This design was run with a modified .lib file in place of the original IHP SG13G2 PDK's. Gate delays, capacitances and power were changed (see the excerpt below), so these are not the results of the original IHP SG13G2. The PDK's .lef, .gds and wire RC files are unchanged.

$ cat src/rtl/mas_mul_arbiter.sv
`default_nettype none
// ============================================================================
// Module      : mas_mul_arbiter
// Description : Round-robin arbiter sharing one fixed-latency 32x32 unsigned
//               multiplier between NREQ requesters. Requests are taken over a
//               valid/ready handshake. Each in-flight operation carries the
//               requester tag down a MUL_LAT-deep pipeline, and the 64-bit
//               product is returned on a held valid/ready response.
// Ports       : clk, rstn           - clock, asynchronous active-low reset
//               req_valid/req_ready - per-requester request handshake
//               req_a/req_b         - packed operands, 32 bits per requester
//               rsp_valid/rsp_ready - per-requester response handshake
//               rsp_data            - packed results, 64 bits per requester
//               mul_in1/mul_in2     - registered multiplier operands
//               mul_res             - multiplier product input
// Parameters  : NREQ (2..8) requesters, MUL_LAT (>=1) multiplier latency
// Revision    : 1.0 - initial release
// ============================================================================
module mas_mul_arbiter #(
  parameter int NREQ    = 4,
  parameter int MUL_LAT = 2
) (
  input  logic                 clk,
  input  logic                 rstn,
  input  logic [NREQ-1:0]      req_valid,
  output logic [NREQ-1:0]      req_ready,
  input  logic [NREQ*32-1:0]   req_a,
  input  logic [NREQ*32-1:0]   req_b,
  output logic [NREQ-1:0]      rsp_valid,
  input  logic [NREQ-1:0]      rsp_ready,
  output logic [NREQ*64-1:0]   rsp_data,
  output logic [31:0]          mul_in1,
  output logic [31:0]          mul_in2,
  input  logic [63:0]          mul_res
);

  localparam int c_pw = (NREQ > 1) ? $clog2(NREQ) : 1;
  localparam logic [c_pw-1:0] c_last = c_pw'(NREQ - 1);

  logic [NREQ-1:0]  r_busy;
  logic [NREQ-1:0]  r_rsp_valid;
  logic [63:0]      r_rsp_data [NREQ];
  logic [c_pw-1:0]  r_ptr;
  logic [31:0]      r_mul_in1;
  logic [31:0]      r_mul_in2;
  logic [MUL_LAT-1:0] r_pv;
  logic [c_pw-1:0]  r_pt [MUL_LAT];

  logic [NREQ-1:0]  w_elig;
  logic [NREQ-1:0]  w_req_ready;
  logic [NREQ-1:0]  w_tail_hit;
  logic [NREQ-1:0]  w_rsp_done;
  logic [c_pw-1:0]  w_grant;
  logic [c_pw-1:0]  w_cand;
  logic [c_pw-1:0]  w_ptr_nxt;
  logic             w_accept;
  logic [31:0]      w_op_a;
  logic [31:0]      w_op_b;
  int               w_sum;

  // Search eligible requesters starting at the pointer, wrapping modulo NREQ.
  always_comb begin
    w_elig   = req_valid & ~r_busy;
    w_accept = 1'b0;
    w_grant  = '0;
    w_cand   = '0;
    w_sum    = 0;
    for (int k = 0; k < NREQ; k++) begin
      w_sum = int'(r_ptr) + k;
      if (w_sum >= NREQ) begin
        w_sum = w_sum - NREQ;
      end
      w_cand = w_sum[c_pw-1:0];
      if (!w_accept && w_elig[w_cand]) begin
        w_accept = 1'b1;
        w_grant  = w_cand;
      end
    end
  end

  // Ready is forced low while reset is asserted so no requester sees a
  // handshake that the held-in-reset state cannot take.
  always_comb begin
    w_req_ready = '0;
    if (rstn && w_accept) begin
      w_req_ready[w_grant] = 1'b1;
    end
  end

  assign w_ptr_nxt = (w_grant == c_last) ? '0 : w_grant + 1'b1;
  assign w_op_a    = req_a[int'(w_grant)*32 +: 32];
  assign w_op_b    = req_b[int'(w_grant)*32 +: 32];

  // Tail of the tag pipeline lines up with mul_res holding the product.
  always_comb begin
    w_tail_hit = '0;
    w_rsp_done = r_rsp_valid & rsp_ready;
    for (int i = 0; i < NREQ; i++) begin
      w_tail_hit[i] = r_pv[MUL_LAT-1] && (r_pt[MUL_LAT-1] == c_pw'(i));
    end
  end

  // Operand registers, round-robin pointer and tag pipeline.
  always_ff @(posedge clk or negedge rstn) begin
    if (!rstn) begin
      r_ptr     <= '0;
      r_mul_in1 <= '0;
      r_mul_in2 <= '0;
      r_pv      <= '0;
      for (int s = 0; s < MUL_LAT; s++) begin
        r_pt[s] <= '0;
      end
    end else begin
      r_pv[0] <= w_accept;
      r_pt[0] <= w_grant;
      for (int s = 1; s < MUL_LAT; s++) begin
        r_pv[s] <= r_pv[s-1];
        r_pt[s] <= r_pt[s-1];
      end
      if (w_accept) begin
        r_mul_in1 <= w_op_a;
        r_mul_in2 <= w_op_b;
        r_ptr     <= w_ptr_nxt;
      end
    end
  end

  // Per-requester busy flag and response slot. A requester stays busy from
  // accept until its response is consumed, so the slot is never overwritten
  // and set/clear of the same bit can never coincide.
  always_ff @(posedge clk or negedge rstn) begin
    if (!rstn) begin
      r_busy      <= '0;
      r_rsp_valid <= '0;
      for (int i = 0; i < NREQ; i++) begin
        r_rsp_data[i] <= '0;
      end
    end else begin
      for (int i = 0; i < NREQ; i++) begin
        if (w_accept && (w_grant == c_pw'(i))) begin
          r_busy[i] <= 1'b1;
        end else if (w_rsp_done[i]) begin
          r_busy[i] <= 1'b0;
        end

        if (w_tail_hit[i]) begin
          r_rsp_valid[i] <= 1'b1;
          r_rsp_data[i]  <= mul_res;
        end else if (w_rsp_done[i]) begin
          r_rsp_valid[i] <= 1'b0;
        end
      end
    end
  end

  assign req_ready = w_req_ready;
  assign rsp_valid = r_rsp_valid;
  assign mul_in1   = r_mul_in1;
  assign mul_in2   = r_mul_in2;

  generate
    for (genvar gi = 0; gi < NREQ; gi++) begin : g_rsp_data
      assign rsp_data[gi*64 +: 64] = r_rsp_data[gi];
    end
  endgenerate

endmodule
`default_nettype wire

$ cat config.mk
export PLATFORM = ihp-sg13g2
export DESIGN_NAME = mas_mul_arbiter
export DESIGN_NICKNAME = d
export VERILOG_FILES = /design/src/rtl/mas_mul_arbiter.sv
export SDC_FILE = /design/constraint.sdc
export NUM_CORES = 1
export LEC_CHECK = 0
export ABC_AREA = 0
export BUFFER_PORTS_ARGS = -buffer_cell sg13g2_buf_1
export CAP_MARGIN = 15
export CORE_UTILIZATION = 40
export DETAILED_ROUTE_END_ITERATION = 8
export LIB_FILES = /design/modified/sg13g2_stdcell_typ_1p20V_25C.lib
export PLACE_DENSITY = 0.73
export REMOVE_ABC_BUFFERS = 1
export SYNTH_ARGS = -nofsm -noshare
export SYNTH_HDL_FRONTEND = slang
export SYNTH_SLANG_ARGS = --single-unit
$ cat constraint.sdc
create_clock -name clk -period 1.4 [get_ports clk]
set_clock_uncertainty 0.1 [all_clocks]
set_input_delay 0.28 -clock clk [delete_from_list [all_inputs] [get_ports clk]]
set_output_delay 0.28 -clock clk [all_outputs]
set_load 0.005 [all_outputs]
$ cat ihp-sg13g2_excerpts/config.mk
# Excerpt of ihp-sg13g2/config.mk
# A value set with ?= is a default, which the design's own settings replace.
export DONT_USE_CELLS += \
sg13g2_lgcp_1 \
sg13g2_sighold \
sg13g2_slgcp_1 \
sg13g2_dfrbp_2
export MIN_ROUTING_LAYER    ?= Metal2
export MAX_ROUTING_LAYER    ?= Metal5
$ cat ihp-sg13g2_excerpts/tech.lef
# Excerpt of ihp-sg13g2/lef/sg13g2_tech.lef
LAYER Metal2
  TYPE ROUTING ;
  DIRECTION VERTICAL ;
  PITCH 0.48 ;
  WIDTH 0.20 ;
END Metal2
LAYER Metal3
  TYPE ROUTING ;
  DIRECTION HORIZONTAL ;
  PITCH 0.42 ;
  WIDTH 0.20 ;
END Metal3
LAYER Metal4
  TYPE ROUTING ;
  DIRECTION VERTICAL ;
  PITCH 0.48 ;
  WIDTH 0.20 ;
END Metal4
LAYER Metal5
  TYPE ROUTING ;
  DIRECTION HORIZONTAL ;
  PITCH 0.42 ;
  WIDTH 0.20 ;
END Metal5
# Excerpt of ihp-sg13g2/lef/sg13g2_stdcell.lef
SITE CoreSite
  CLASS CORE ;
  SIZE 0.48 BY 3.78 ;
END CoreSite
$ cat ihp-sg13g2_excerpts/setRC.tcl
# Excerpt of ihp-sg13g2/setRC.tcl
# Resistance in kohm and capacitance in pF, per um of wire. Final timing uses extracted values instead.
set_layer_rc -layer Metal2 -resistance 2.53519E-03 -capacitance 1.69121E-04
set_layer_rc -layer Metal3 -resistance 1.54329E-03 -capacitance 1.82832E-04
set_layer_rc -layer Metal4 -resistance 6.31424E-04 -capacitance 1.66454E-04
set_layer_rc -layer Metal5 -resistance 6.84051E-04 -capacitance 8.57431E-05
set_wire_rc -signal -resistance 2.07259E-03 -capacitance 1.73072E-04
set_wire_rc -clock -resistance 2.48603E-03 -capacitance 1.44812E-04
$ cat ihp-sg13g2_excerpts/modified/cells.lib
/* Modified .lib (not the original IHP SG13G2 values) */
/* An excerpt, not the whole library; the values are the modified ones that the flow read. It holds,
   for a selection of cell families, the type with the most total area after synthesis (run 1). It
   also covers part of the worst setup path after layout (run 1). Delay tables are given for some
   arcs of that path, cut to the rows and columns near its slews and loads. Where several tables fit
   an arc's edges, the slowest sets its delay; tables that set no delay on this path are left out.
   The other tables are samples, cut to their first index points. Other cells, attributes and tables
   are omitted. */
/* /design/modified/sg13g2_stdcell_typ_1p20V_25C.lib (modified) */
library (sg13g2_stdcell_typ_1p20V_25C) {
  delay_model : table_lookup;
  capacitive_load_unit (1,pf);
  leakage_power_unit : "1pW";
  time_unit : "1ns";
  voltage_unit : "1V";
  nom_voltage : 1.2;
  power_lut_template (POWER_7x7ds1) {
    variable_1 : input_transition_time;
    variable_2 : total_output_net_capacitance;
  }
  lu_table_template (TIMING_DELAY_7x7ds1) {
    variable_1 : input_net_transition;
    variable_2 : total_output_net_capacitance;
  }
  power_lut_template (passive_POWER_7x1ds1) {
    variable_1 : input_transition_time;
  }
  cell (sg13g2_a221oi_1) {
    area : 14.5152;
    cell_leakage_power : 129.442;
    pin (Y) {
      direction : "output";
      function : "!((A1*A2)+(B1*B2)+C1)";
      timing () {
        related_pin : "B2";
        timing_sense : negative_unate;
        timing_type : combinational;
        when : "(A1 * !A2 * B1 * !C1)";
        cell_rise (TIMING_DELAY_7x7ds1) {
          index_1 ("0.0186, 0.0966, 0.174");
          index_2 ("0.001, 0.0234, 0.039");
          values ( \
            "0.0729885, 0.208692, 0.302024", \
            "0.0926616, 0.229561, 0.32312", \
            "0.107093, 0.247752, 0.341424" \
          );
        }
      }
      internal_power () {
        related_pin : "C1";
        rise_power (POWER_7x7ds1) {
          index_1 ("0.0186, 0.0966");
          index_2 ("0.001, 0.0234, 0.039");
          values ( \
            "0.00508405, 0.00551032, 0.00551174", \
            "0.00488859, 0.0051843, 0.00523148" \
          );
        }
      }
    }
    pin (A1) {
      direction : "input";
      capacitance : 0.00311488;
    }
    pin (A2) {
      direction : "input";
      capacitance : 0.00315259;
    }
    pin (B1) {
      direction : "input";
      capacitance : 0.00307076;
    }
    pin (B2) {
      direction : "input";
      capacitance : 0.00317162;
    }
    pin (C1) {
      direction : "input";
      capacitance : 0.0029987;
    }
  }
  cell (sg13g2_and2_1) {
    area : 9.072;
    cell_leakage_power : 94.9509;
    pin (X) {
      direction : "output";
      function : "(A*B)";
      timing () {
        related_pin : "A";
        timing_sense : positive_unate;
        timing_type : combinational;
        cell_rise (TIMING_DELAY_7x7ds1) {
          index_1 ("0.0186, 0.0966, 0.174");
          index_2 ("0.001, 0.0234, 0.039");
          values ( \
            "0.0404415, 0.0824, 0.109059", \
            "0.0600772, 0.102629, 0.129242", \
            "0.0729627, 0.116019, 0.142769" \
          );
        }
      }
    }
    pin (A) {
      direction : "input";
      capacitance : 0.00355958;
    }
    pin (B) {
      direction : "input";
      capacitance : 0.00355057;
    }
  }
  cell (sg13g2_buf_1) {
    area : 7.2576;
    pin (X) {
      direction : "output";
      function : "A";
      timing () {
        related_pin : "A";
        timing_sense : positive_unate;
        timing_type : combinational;
        cell_rise (TIMING_DELAY_7x7ds1) {
          index_1 ("0.0186, 0.0966, 0.174");
          index_2 ("0.001, 0.0234");
          values ( \
            "0.0472159, 0.109549", \
            "0.0788256, 0.141767", \
            "0.0985986, 0.16224" \
          );
        }
      }
    }
    pin (A) {
      direction : "input";
      capacitance : 0.00298767;
    }
  }
  cell (sg13g2_buf_2) {
    area : 9.072;
    cell_leakage_power : 183.36;
    pin (X) {
      direction : "output";
      function : "A";
    }
    pin (A) {
      direction : "input";
      capacitance : 0.00345742;
    }
  }
  cell (sg13g2_dfrbpq_1) {
    area : 48.9888;
    cell_leakage_power : 377.782;
    pin (Q) {
      direction : "output";
      function : "IQ";
    }
    pin (CLK) {
      direction : "input";
      capacitance : 0.00304665;
      internal_power () {
        rise_power (passive_POWER_7x1ds1) {
          index_1 ("0.0186, 0.0966, 0.174");
          values ( \
            "0.0144713, 0.0139653, 0.0139998" \
          );
        }
      }
    }
    pin (D) {
      direction : "input";
      capacitance : 0.00156158;
    }
    pin (RESET_B) {
      direction : "input";
      capacitance : 0.00559533;
    }
    ff (IQ,IQN) {
      clear : "RESET_B'";
      clocked_on : "CLK";
      next_state : "D";
    }
  }
  cell (sg13g2_dfrbpq_2) {
    area : 50.8032;
    pin (Q) {
      direction : "output";
      function : "IQ";
      timing () {
        related_pin : "CLK";
        timing_sense : non_unate;
        timing_type : rising_edge;
        cell_rise (TIMING_DELAY_7x7ds1) {
          index_1 ("0.0186, 0.0966");
          index_2 ("0.001, 0.0468, 0.078");
          values ( \
            "0.16078, 0.229675, 0.271492", \
            "0.196827, 0.265714, 0.307499" \
          );
        }
      }
    }
    pin (CLK) {
      direction : "input";
      capacitance : 0.00305697;
    }
    pin (D) {
      direction : "input";
      capacitance : 0.00156561;
    }
    pin (RESET_B) {
      direction : "input";
      capacitance : 0.00564379;
    }
    ff (IQ,IQN) {
      clear : "RESET_B'";
      clocked_on : "CLK";
      next_state : "D";
    }
  }
  cell (sg13g2_inv_1) {
    area : 5.4432;
    cell_leakage_power : 37.1719;
    pin (Y) {
      direction : "output";
      function : "!(A)";
      timing () {
        related_pin : "A";
        timing_sense : negative_unate;
        timing_type : combinational;
        cell_rise (TIMING_DELAY_7x7ds1) {
          index_1 ("0.0186, 0.0966, 0.174");
          index_2 ("0.001, 0.0234, 0.039");
          values ( \
            "0.0176856, 0.0730113, 0.110198", \
            "0.0342567, 0.109546, 0.148214", \
            "0.042535, 0.138486, 0.181664" \
          );
        }
      }
    }
    pin (A) {
      direction : "input";
      capacitance : 0.00401443;
    }
  }
  cell (sg13g2_mux2_1) {
    area : 18.144;
    cell_leakage_power : 290.68;
    pin (X) {
      direction : "output";
      function : "(!S*A0)+(S*A1)";
      timing () {
        related_pin : "A0";
        timing_sense : positive_unate;
        timing_type : combinational;
        cell_rise (TIMING_DELAY_7x7ds1) {
          index_1 ("0.0186, 0.0966");
          index_2 ("0.001, 0.0234");
          values ( \
            "0.0427694, 0.0810001", \
            "0.0619949, 0.100406" \
          );
        }
      }
      internal_power () {
        related_pin : "S";
        rise_power (POWER_7x7ds1) {
          index_1 ("0.0186, 0.0966");
          index_2 ("0.001, 0.0234, 0.039");
          values ( \
            "0.00707988, 0.00737675, 0.0073982", \
            "0.00700864, 0.00729045, 0.007336" \
          );
        }
      }
    }
    pin (A0) {
      direction : "input";
      capacitance : 0.00325324;
    }
    pin (A1) {
      direction : "input";
      capacitance : 0.00337499;
    }
    pin (S) {
      direction : "input";
      capacitance : 0.00590886;
    }
  }
  cell (sg13g2_nand2_1) {
    area : 7.2576;
    cell_leakage_power : 71.4961;
    pin (Y) {
      direction : "output";
      function : "!(A*B)";
    }
    pin (A) {
      direction : "input";
      capacitance : 0.00277049;
    }
    pin (B) {
      direction : "input";
      capacitance : 0.002859;
    }
  }
  cell (sg13g2_nand2b_2) {
    area : 14.5152;
    pin (Y) {
      direction : "output";
      function : "!(!A_N*B)";
      timing () {
        related_pin : "A_N";
        timing_sense : positive_unate;
        timing_type : combinational;
        cell_rise (TIMING_DELAY_7x7ds1) {
          index_1 ("0.0186, 0.0966");
          index_2 ("0.001, 0.0468, 0.078");
          values ( \
            "0.0685794, 0.137592, 0.181567", \
            "0.108387, 0.178035, 0.222031" \
          );
        }
      }
    }
    pin (A_N) {
      direction : "input";
      capacitance : 0.00211169;
    }
    pin (B) {
      direction : "input";
      capacitance : 0.00539103;
    }
  }
  cell (sg13g2_nor2b_1) {
    area : 9.072;
    cell_leakage_power : 101.601;
    pin (Y) {
      direction : "output";
      function : "!(A+!B_N)";
    }
    pin (A) {
      direction : "input";
      capacitance : 0.00412211;
    }
    pin (B_N) {
      direction : "input";
      capacitance : 0.00319496;
    }
  }
  cell (sg13g2_nor3_1) {
    area : 9.072;
    pin (Y) {
      direction : "output";
      function : "!(A+B+C)";
      timing () {
        related_pin : "A";
        timing_sense : negative_unate;
        timing_type : combinational;
        cell_fall (TIMING_DELAY_7x7ds1) {
          index_1 ("0.174, 0.3294");
          index_2 ("0.001, 0.0234");
          values ( \
            "0.0426149, 0.0889818", \
            "0.0565637, 0.119181" \
          );
        }
      }
    }
    pin (A) {
      direction : "input";
      capacitance : 0.00424548;
    }
    pin (B) {
      direction : "input";
      capacitance : 0.00426139;
    }
    pin (C) {
      direction : "input";
      capacitance : 0.00408725;
    }
  }
  cell (sg13g2_o21ai_1) {
    area : 9.072;
    cell_leakage_power : 127.906;
    pin (Y) {
      direction : "output";
      function : "!((A1+A2)*B1)";
      timing () {
        related_pin : "A2";
        timing_sense : negative_unate;
        timing_type : combinational;
        cell_fall (TIMING_DELAY_7x7ds1) {
          index_1 ("0.0186, 0.0966");
          index_2 ("0.001, 0.0234");
          values ( \
            "0.0267392, 0.0908976", \
            "0.0425446, 0.114744" \
          );
        }
      }
    }
    pin (A1) {
      direction : "input";
      capacitance : 0.0032704;
    }
    pin (A2) {
      direction : "input";
      capacitance : 0.00324038;
    }
    pin (B1) {
      direction : "input";
      capacitance : 0.00311334;
    }
  }
}
# results with the modified .lib
Use of the excerpt's cells after synthesis (run 1):

Instances and area
* dfrbpq_1: number 336, total area 16460.2 um^2
* mux2_1: number 320, total area 5806.1 um^2
* a221oi_1: number 67, total area 972.5 um^2
* inv_1: number 134, total area 729.4 um^2
* o21ai_1: number 76, total area 689.5 um^2
* and2_1: number 65, total area 589.7 um^2
* buf_2: number 36, total area 326.6 um^2
* buf_1: number 20, total area 145.2 um^2
* nand2_1: number 11, total area 79.8 um^2
* nor2b_1: number 5, total area 45.4 um^2
* nor3_1: number 3, total area 27.2 um^2
* other types (11): number 36, total area 557.0 um^2
* total: number 1109, total area 26428.5 um^2

Cell delays on the worst setup path of the routed design (run 1):

With extracted wires. A load is pins plus wire; the timer also models wire resistance, so a delay can differ from the table's value at that load.

* kind: reg2out
* launch clock arrival: 0.3259 ns

Arcs
* dfrbpq_2: timing arc CLK -> Q, edges rise -> rise, wire delay to the input 0.0000 ns, slew at the input 0.0251 ns, fanout 2, load capacitance 0.0109 pF, arc delay 0.1786 ns
* nand2b_2: timing arc A_N -> Y, edges rise -> rise, wire delay to the input 0.0002 ns, slew at the input 0.0348 ns, fanout 6, load capacitance 0.0300 pF, arc delay 0.1204 ns
* buf_1: timing arc A -> X, edges rise -> rise, wire delay to the input 0.0006 ns, slew at the input 0.0763 ns, fanout 1, load capacitance 0.0081 pF, arc delay 0.0905 ns
* o21ai_1: timing arc A2 -> Y, edges rise -> fall, wire delay to the input 0.0001 ns, slew at the input 0.0412 ns, fanout 1, load capacitance 0.0066 pF, arc delay 0.0480 ns
* a221oi_1: timing arc B2 -> Y, edges fall -> rise, wire delay to the input 0.0001 ns, slew at the input 0.0399 ns, fanout 3, load capacitance 0.0233 pF, arc delay 0.2136 ns
* nor3_1: timing arc A -> Y, edges rise -> fall, wire delay to the input 0.0004 ns, slew at the input 0.2341 ns, fanout 1, load capacitance 0.0044 pF, arc delay 0.0560 ns
* buf_2: timing arc A -> X, edges fall -> fall, wire delay to the input 0.0000 ns, slew at the input 0.0372 ns, fanout 1, load capacitance 0.0152 pF, arc delay 0.0843 ns

* arrival time: 1.1190 ns
* required time: 1.0200 ns
* setup slack: -0.0990 ns

# results with the modified .lib
==> results of run 1 <==
area by class of cell:
cell class / count / area share (%)
Timing Repair Buffer: 933 / 22.8
Sequential cell: 336 / 45.3
Inverter: 134 / 2.02
Multi-Input combinational cell: 567 / 23.3
Clock buffer: 57 / 6.58
sequential cells by signal (all words and copies together), names as in the netlist:
name	cells
mul_in2	32
r_busy	4
mul_in1	32
rsp_valid	4
r_pv	2
r_ptr	2
rsp_data	256
r_pt	4
placed cells by master (no fill, tap or decap):
cell type	n
a221oi_1	67
nand2_2	1
a22oi_1	1
o21ai_1	76
nand3_1	1
a21oi_1	3
nor2b_2	1
nand2b_2	4
nor2_1	2
nand3b_1	1
nor3_1	2
mux2_1	320
dfrbpq_1	334
dlygate4sd3_1	77
nand2_1	10
and2_1	65
buf_1	745
inv_2	2
nor2b_1	4
buf_2	60
buf_4	12
buf_16	48
buf_8	48
inv_1	132
dfrbpq_2	2
nand2b_1	3
nor3_2	2
and4_1	1
a21o_1	3
logic make-up after synthesis:
group / Yosys count
muxes: 320
AOI/OAI and AO/OA: 150
and+or+nand+nor: 97
buffers and inverters: 206
DFF: 336
worst reg2reg max path: cells and delay by family, from the launching register on:
kind / cells / stage delay (ns)
buffers and inverters: 6 / 0.66
DFF: 1 / 0.22
AOI/OAI and AO/OA: 4 / 0.26
per-layer routing:
layer | vias to the layer above | wire [µm] | GRT usage, %
Metal5 | - | 20 | 0
Metal3 | 458 | 38400 | 20.0
Metal4 | 6 | 3710 | 0.908
Metal2 | 5970 | 34600 | 24.7
Metal1 | 5965 | - | -
stage by stage:
step / cell area, µm² / TNS [ns] / utilization (%)
2_1_floorplan: 25600 / -303.90 / -
3_3_place_gp: 32500 / 0 / 50.1
3_5_place_dp: 32500 / -0.0257 / 50.1
4_1_cts: 36200 / -0.432 / 55.7
5_1_grt: 36300 / -0.763 / 56.0
6_report: 36300 / -0.321 / 56.0
Yosys cell counts (all sizes together) (2+ instances only):
master / instances
a21o: 3
a21oi: 3
a221oi: 67
and2: 65
buf: 72
dfrbpq: 336
inv: 134
mux2: 320
nand2: 11
nand2b: 7
nor2: 2
nor2b: 5
nor3: 4
o21ai: 76
where the power goes:
part	internal [mW]	switching [mW]
registers	26.0	2.26
clock network	4.17	3.18
logic	5.81	5.84
worst min-delay path by stage:
stage | end | from | slack (ns) | cells after the start
4_1_cts | mul_in2[15] | req_b[111] | 0.0002 | 3
3_3_place_gp | r_pv[1] | r_pv[0] | 0.08 | 0
3_5_place_dp | r_pt[0] | r_pt[2] | 0.08 | 0
6_report | mul_in2[24] | req_b[56] | 0.02 | 3
5_1_grt | rsp_data[254] | mul_res[62] | 0.000001 | 2
2_1_floorplan | r_pt[0] | r_pt[2] | 0.08 | 0
timing repair:
item | CTS | global route
gates resized for setup | 11 | 13
pin swaps | 5 | 5
endpoints found under the hold margin | 45 | 6
endpoints found under the setup margin | 4 | 42
setup buffers | 7 | 7
hold buffers | 70 | 7
==> results.txt, run 1 <==
Slew margin rel. - 87.4%
Leakage - 1430 nW
Hold Slack - 0.0212 ns
Minimum clock period after layout - 1.50 ns
Power Density - 1300 mW/mm²
TritonCTS buffer count - 51
Reg clk slew, reported paths - 0.03 ns
R2r endpoint - mul_in2[23]
Setup CP Type - reg -> out
Site Rows - 67
Max-Cap Viols - 0
Placed cells - 1,880
Worst setup startpoint - r_busy[2]
Worst setup margin - -0.0990 ns
Filler cell count - 3,108
Kind of cell adding the most delay to the critical path - compound AO/OA/AOI/OAI gates
CP Cell Sequence - nand2b_2 > buf_1 > o21ai_1 > a221oi_1 > nor3_1 > buf_2
Die Area - 0.0853 mm²
Gpl congestion - 0.668
Fmax achieved - 667 MHz
Tap cells - 0
Core ar. - 0.0649 mm²
Starting Density - 40.7%
Grt ovf - 0
Post-route clock period utilization - 107%
Port Buf Inserts - 657
Multi-input logic area - 0.00845 mm²
Buffers and inverters on the worst path - 2
CTS tree - done
Outcome - finished with violations
Cell Count, Final, Fillers Out - 2,027
Antenna violations before repair - 0
Cells on worst reg2reg path - 10
Main flop type after synthesis - dfrbpq_1
Dpl ws - -0.0140 ns
Number of global-route vias before repair - 13,300
Hold Path Class - in -> reg
Clk sinks - 336
Num ports - 658
Final Max Slew Viols - 0
Drc violations - 0
Placed wire-length estimate - 61.9 mm
VDD IR max - 0.0119 V
Unrepaired setup endpoints after global routing - yes
H-tree levels - 3
CP max FO - 6
Area growth, synth to finish - 37.5%
Antenna Violating Nets Remaining - 0
Detailed Route Iter0 Violations - 828
Final hold viol count - 0
DR vias - 12,400
Seq cells post-synth - 336
Gr usage total - 11.3%
Critical path's slowest cell - a221oi_1
Setup-failing EPs final - 4
Area share of the largest cell type after synthesis - 62.3%
Endpoint class of the critical path - primary output
Clock latency on the worst-skew pair - 0.33 ns
Area contributors post-synth - dfrbpq_1 62%, mux2_1 22%, a221oi_1 3.7%
Die height - 292 µm
Synth cell types - 22
Reg-to-reg slack, setup - 0.02 ns
CP peak stage delay - 0.21 ns
Arrival time at the worst endpoint - 1.12 ns
Total Power - 47.2 mW
Violated checks - negative setup slack
Largest net degree at the start of global routing - 9
Combinational family with the most area after synthesis - multiplexers
Origin of the critical flop-to-flop path - r_ptr[1]
Layout Nets - 2,353
Post-synthesis sequential area ratio - 62.3%
Crit start category - flop
Least-Margin Pin Slew - 0.317 ns
First-pass detailed-route iteration total - 5
Reg area - 0.0165 mm²
WL/cell - 37.8 µm
Via/cell ratio - 6.12
Worst Setup EP - req_ready[2]
Final wirelength - 76.7 mm
Post-synthesis compound-gate area fraction - 6.58%
Pins over their fanout limit - 0
Mean Syn Cell Area - 23.8 µm²
Synthesized area - 0.0264 mm²
Yosys Warn Count - 1
Deepest clock path buffer count - 3
Multiplexer share of the synthesized area - 22.0%
First-pass GRT wire length - 110 mm
Fraction of layout cells with a size suffix above 1 - 8.88%
Mapped Cells - 1,109
Root buffer cell - buf_8
Crit path depth - 6
XOR/XNOR Fraction of Synth Area - 0%
Antenna Cells - 0
Die Wd - 292 µm
Required time of the critical path - 1.02 ns
Top cell type by total area after synthesis - dfrbpq_1
Post-synthesis simple-gate area fraction - 3.30%
No activity file was read; power rests on OpenSTA's default activity.
==> inputs of run 2 (changes only) <==
- ABC_AREA: 0 -> 1
# results with the modified .lib
==> run 2 against run 1 <==
Effect of this change:
- the run still ends with negative setup slack unresolved
- die area grew 5.4%
- routed wire length grew 12%
- first-iteration DRC count grew 19%
- critical path depth grew 4
- largest cell class unchanged
- highest routed layer unchanged
- non-clock buffer count grew 101
- critical endpoint is now req_ready[1]
- core utilization grew 0.16 points
- clock-buffer cell count is the same
- fmax shrank 8.1%
==> results.txt, run 2 <==
Top cell type by total area after synthesis - dfrbpq_1
Root buffer cell - buf_8
Setup-failing EPs final - 70 (+66)
Antenna Violating Nets Remaining - 0 (unchanged)
Area growth, synth to finish - 38.1%
Unrepaired setup endpoints after global routing - yes
Least-Margin Pin Slew - 0.255 ns (-0.0615 ns)
Area share of the largest cell type after synthesis - 58.7% (-3.6 points)
Final Max Slew Viols - 0 (unchanged)
Fraction of layout cells with a size suffix above 1 - 10.5% (+1.6 points)
Yosys Warn Count - 1 (unchanged)
Commonest non-fill, non-tap cell in the layout - buf_1
Violated checks - negative setup slack
Die height - 300 µm (+2.7%)
WL/cell - 31.6 µm (-16%)
First-pass detailed-route iteration total - 5 (unchanged)
Synth cell types - 23 (+4.5%)
Main flop type after synthesis - dfrbpq_1
Seq cells post-synth - 336 (unchanged)
H-tree levels - 3 (unchanged)
Antenna violations before repair - 0 (unchanged)
Number of global-route vias before repair - 16,700 (+25%)
TritonCTS buffer count - 51 (unchanged)
Pins over their fanout limit - 0 (unchanged)
Final hold viol count - 0 (unchanged)
Setup CP Type - reg -> out
Hold Path Class - in -> reg
Placed wire-length estimate - 69.3 mm (+12%)
Final wirelength - 85.9 mm (+12%)
Crit start category - flop
Core ar. - 0.0690 mm² (+6.3%)
Outcome - finished with violations
Area contributors post-synth - dfrbpq_1 59%, a21oi_1 12%, nor2_1 9.2%
Filler cell count - 3,562 (+15%)
Antenna Cells - 0 (unchanged)
Top-count cell post-synth - a21oi_1
Slew margin rel. - 89.8% (+2.5 points)
Mean Syn Cell Area - 16.1 µm² (-33%)
Die Wd - 300 µm (+2.7%)
Clk sinks - 336 (unchanged)
Top cells by count, synth - 378 x a21oi_1, 357 x nor2_1, 336 x dfrbpq_1
Post-synthesis sequential area ratio - 58.7% (-3.6 points)
Fmax achieved - 613 MHz (-8.1%)
Worst setup margin - -0.231 ns (-0.132 ns)
Mapped Cells - 1,745 (+57%)
Num ports - 658 (unchanged)
Most frequent cells in the layout - 812 x buf_1, 376 x a21oi_1, 347 x nor2_1, 335 x dfrbpq_1, 242 x inv_1
Dpl ws - -0.201 ns (-0.187 ns)
Via/cell ratio - 5.89 (-3.6%)
Port Buf Inserts - 657 (unchanged)
Largest net degree at the start of global routing - 9 (unchanged)
Detailed Route Iter0 Violations - 982 (+19%)
Layout Nets - 3,044 (+29%)
Gr usage total - 12.0% (+0.67 points)
Clock latency on the worst-skew pair - 0.33 ns (about the same)
CP max FO - 4 (-2)
Gpl congestion - 0.698 (+4.5%)
Grt ovf - 0 (unchanged)
Drc violations - 0 (unchanged)
Arrival time at the worst endpoint - 1.25 ns (+0.13 ns)
Deepest clock path buffer count - 3 (unchanged)
Tap cells - 0 (unchanged)
Multi-input logic area - 0.00911 mm² (+7.8%)
CTS tree - done
Required time of the critical path - 1.02 ns (about the same)
Max reg flops - 256 (unchanged)
Post-route clock period utilization - 116% (+9.4 points)
Reg clk slew, reported paths - 0.03 ns (about the same)
DR vias - 16,000 (+29%)
Max-Cap Viols - 0 (unchanged)
Endpoint class of the critical path - primary output
Synthesized area - 0.0281 mm² (+6.1%)
Die Area - 0.0899 mm² (+5.4%)
Starting Density - 40.7% (-0.046 points)
Site Rows - 69 (+3.0%)
Minimum clock period after layout - 1.63 ns (+0.132 ns)
First-pass GRT wire length - 125 mm (+14%)
Reg area - 0.0165 mm² (about the same)
-- run 2: changes by cell type in the layout (fill, tap and decap cells not counted), moves of 67 or more --
cell,before,now
nor3_1,2,223
buf_1,745,812
inv_1,132,242
a221oi_1,67,0
o21ai_1,76,6
mux2_1,320,0
a21oi_1,3,376
nor2_1,2,347
-- run 2: per-stage QoR --
step	setup TNS [ns]	utilization, %	hold slack (ns)	area (µm²)	cells
2_1_floorplan	-463.61	-	0.0765	26800	1627
3_3_place_gp	-3.14	50.4	0.0768	34800	2587
3_5_place_dp	-7.72	50.5	0.0783	34800	2592
4_1_cts	-3.64	55.6	0.000305	38400	2713
5_1_grt	-12.44	56.1	0.00224	38700	2718
6_report	-7.84	56.1	0.0314	38700	2718
-- run 2: area by class of cell --
type	instances	area share (%)
flip-flops and latches	336	42.5
repair buffers	1034	24.2
multi-input cells	1042	23.5
clock buffers	57	6.17
inverters	249	3.59
-- run 2: cells by family after synthesis --
logic type	count (synthesis)	share of synthesized area, %
flip-flops	336	58.7
XOR/XNOR	1	0.0517
AND/OR/NAND/NOR	644	18.7
AO/OA/AOI/OAI	397	13.1
buffers and inverters	367	9.50
-- run 2: worst max-delay path, stage by stage, from the launching register on --
cell and delay, ns:
dfrbpq_2 0.22, xnor2_1 0.15, inv_2 0.07, nor2_2 0.04
nor2_2 0.02, o21ai_1 0.07, nor2b_2 0.10, nand2_2 0.06
buf_2 0.08, nor2_2 0.03, buf_2 0.08
-- run 2: routing by layer --
metal | share of wire [%] | track usage, % | vias up | wire length [µm]
Metal1 | - | - | 7863 | -
Metal2 | 45 | 26.1 | 7634 | 38800
Metal3 | 51 | 21.8 | 515 | 44100
Metal4 | 3.5 | 0.317 | 8 | 2970
Metal5 | 0.059 | 0 | - | 51
-- run 2: path summary, 6_finish.rpt --
path	startpoint	endpoint	slack, ns	cells after the start
worst max-delay path	r_ptr[0]	req_ready[1]	-0.23	10
worst min-delay path	mul_res[41]	rsp_data[105]	0.03	3
worst max register to register	r_ptr[0]	mul_in1[28]	-0.16	15
worst min register to register	r_pt[3]	r_pt[1]	0.08	0
max in group asynchronous	rstn	rsp_data[19]	0.29	5
min in group asynchronous	rstn	rsp_data[218]	0.38	2
-- run 2: timing repair --
action | CTS | global route
pin swaps | 9 | 7
hold buffers | 57 | 3
endpoints found under the setup margin | 26 | 93
gates resized for setup | 39 | 44
setup buffers | 9 | 3
endpoints found under the hold margin | 61 | 3
Power of run 2 is not shown: default switching activity piles up to over one toggle a cycle in this logic, so the estimate is an artifact.
==> inputs of run 3 (changes only) <==
- CORE_MARGIN: unset -> 35
- SKIP_CTS_REPAIR_TIMING: unset -> 1
# results with the modified .lib
==> run 3 against run 2 <==
Effect of this change:
- the flow still finishes with violations (negative setup slack)
- first-iteration DRC count is 1.3% higher
- routed wire length is 15% higher
- cell area up 0.68%
- critical path depth up 1
==> results.txt, run 3 (synthesis gave the netlist of run 2 again) <==
Outcome - finished with violations
Violated checks - negative setup slack
Hold Path Class - in -> reg
Worst setup margin - -0.325 ns (-0.0940 ns)
CP Cell Sequence - xnor2_1 > buf_1 > nor2_1 > nor2_2 > nor3_1 > nor3_2 > buf_2 > inv_4 > buf_8 > nor3_2 > buf_2
Number of global-route vias before repair - 16,300 (-2.4%)
CTS tree - done
Fmax achieved - 580 MHz (-5.5%)
Antenna violations before repair - 0 (unchanged)
Min-delay src - mul_res[22]
Root buffer cell - buf_8
Clk sinks - 336 (unchanged)
Antenna Violating Nets Remaining - 0 (unchanged)
WL/cell - 36.0 µm (+14%)
Drc violations - 0 (unchanged)
DR WL Metal3 - 50.9 mm (+16%)
Worst Setup EP - req_ready[0]
Final Max Slew Viols - 0 (unchanged)
Setup tns final - -3.86 ns (+3.98 ns)
Crit path depth - 11 (+1)
CP peak stage delay - 0.21 ns (about the same)
Die Area - 0.112 mm² (+25%)
Final wirelength - 98.7 mm (+15%)
Starting Density - 40.7% (unchanged)
Area growth, synth to finish - 39.0%
Wl on Metal2 - 42.6 mm (+9.8%)
Gr usage total - 10.8% (-1.2 points)
Max-Cap Viols - 0 (unchanged)
Antenna Cells - 0 (unchanged)
Metal4 wire length - 4.17 mm (+40%)
Arrival time at the worst endpoint - 1.34 ns (+0.09 ns)
Minimum clock period after layout - 1.72 ns (+0.0940 ns)
Required time of the critical path - 1.02 ns (about the same)
First-pass detailed-route iteration total - 5 (unchanged)
Site Rows - 69 (unchanged)
Unrepaired setup endpoints after global routing - yes
Slew margin rel. - 90.0% (+0.19 points)
Layout Nets - 3,067 (+0.76%)
Final hold viol count - 0 (unchanged)
Post-route clock period utilization - 123% (+6.7 points)
Most frequent cells in the layout - 828 x buf_1, 357 x a21oi_1, 351 x nor2_1, 335 x dfrbpq_1, 242 x inv_1
Max reg flops - 256 (unchanged)
Kind of cell adding the most delay to the critical path - buffers and inverters
Die height - 335 µm (+12%)
Fraction of layout cells with a size suffix above 1 - 10.5% (+0.021 points)
CP max FO - 5 (+1)
First-pass GRT wire length - 134 mm (+6.9%)
Largest net degree at the start of global routing - 9 (unchanged)
Buffers and inverters on the worst path - 5 (+2)
Least-Margin Pin Slew - 0.250 ns (-0.00474 ns)
Final core utilization - 56.5% (+0.38 points)
Reg-to-reg slack, setup - -0.09 ns (+0.07 ns)
Reg clk slew, reported paths - 0.03 ns (about the same)
Commonest non-fill, non-tap cell in the layout - buf_1
Endpoint class of the critical path - primary output
Tap cells - 0 (unchanged)
Core ar. - 0.0690 mm² (unchanged)
R2r endpoint - mul_in2[30]
Detailed Route Iter0 Violations - 995 (+1.3%)
Port Buf Inserts - 657 (unchanged)
Cells on worst reg2reg path - 15 (unchanged)
Via/cell ratio - 5.96 (+1.1%)
TritonCTS buffer count - 51 (unchanged)
Clock latency on the worst-skew pair - 0.34 ns (about the same)
Deepest clock path buffer count - 3 (unchanged)
Pins over their fanout limit - 0 (unchanged)
Origin of the critical flop-to-flop path - r_ptr[0]
Worst setup startpoint - r_ptr[0]
Placed wire-length estimate - 82.5 mm (+19%)
Grt ovf - 0 (unchanged)
H-tree levels - 3 (unchanged)
Crit start category - flop
Die Wd - 335 µm (+12%)
Gpl congestion - 0.678 (-2.8%)
Setup CP Type - reg -> out
Setup-failing EPs final - 66 (-5.7%)
DR vias - 16,300 (+2.0%)
Num ports - 658 (unchanged)
Critical path's slowest cell - dfrbpq_2
-- run 3: worst min-delay path by stage --
stage,end,depth (start not counted),slack (ns)
after global placement,r_pt[1],0,0.08
after CTS,rsp_valid[3],2,-0.06
after detailed placement,r_pt[1],0,0.08
after floorplan,r_pt[0],0,0.08
final,rsp_data[86],3,0.03
after global routing,rsp_data[253],3,0.0002
-- run 3: cell type report --
| class | instances | area [µm²] |
|---|---|---|
| clock buffer | 57 | 2390 |
| timing repair buffer | 1057 | 9660 |
| fill | 3532 | 30000 |
| sequential | 336 | 16500 |
| inverter | 249 | 1380 |
| multi-input combinational | 1042 | 9100 |
-- run 3: stage by stage --
stage          area [µm²]  hold WS (ns)  setup slack (ns)  instances
2_1_floorplan       26800        0.0765             -2.26       1627
3_3_place_gp        35000        0.0770            -0.129       2606
3_5_place_dp        35000        0.0791            -0.144       2610
4_1_cts             37400       -0.0603            -0.456       2667
5_1_grt             39000      0.000183            -0.422       2741
6_report            39000        0.0328            -0.325       2741
-- run 3: worst register-to-register path, stage by stage (launching register included) --
cell	delay, ns
dfrbpq_2	0.21
xnor2_1	0.15
buf_1	0.11
nor2_1	0.03
nor2_2	0.03
nor3_1	0.03
nor3_2	0.08
buf_2	0.11
inv_4	0.04
buf_8	0.08
buf_16	0.07
nor2_2	0.05
buf_8	0.09
buf_8	0.07
a21oi_1	0.05
a21oi_1	0.07
-- run 3: metal layers --
metal	share of wire, %	vias to the layer above	GRT usage, %
Metal5	1.0	-	0.304
Metal4	4.2	46	0.463
Metal1	-	7889	-
Metal3	52	562	20.2
Metal2	43	7843	22.1
Power of run 3 is left out for the same reason.
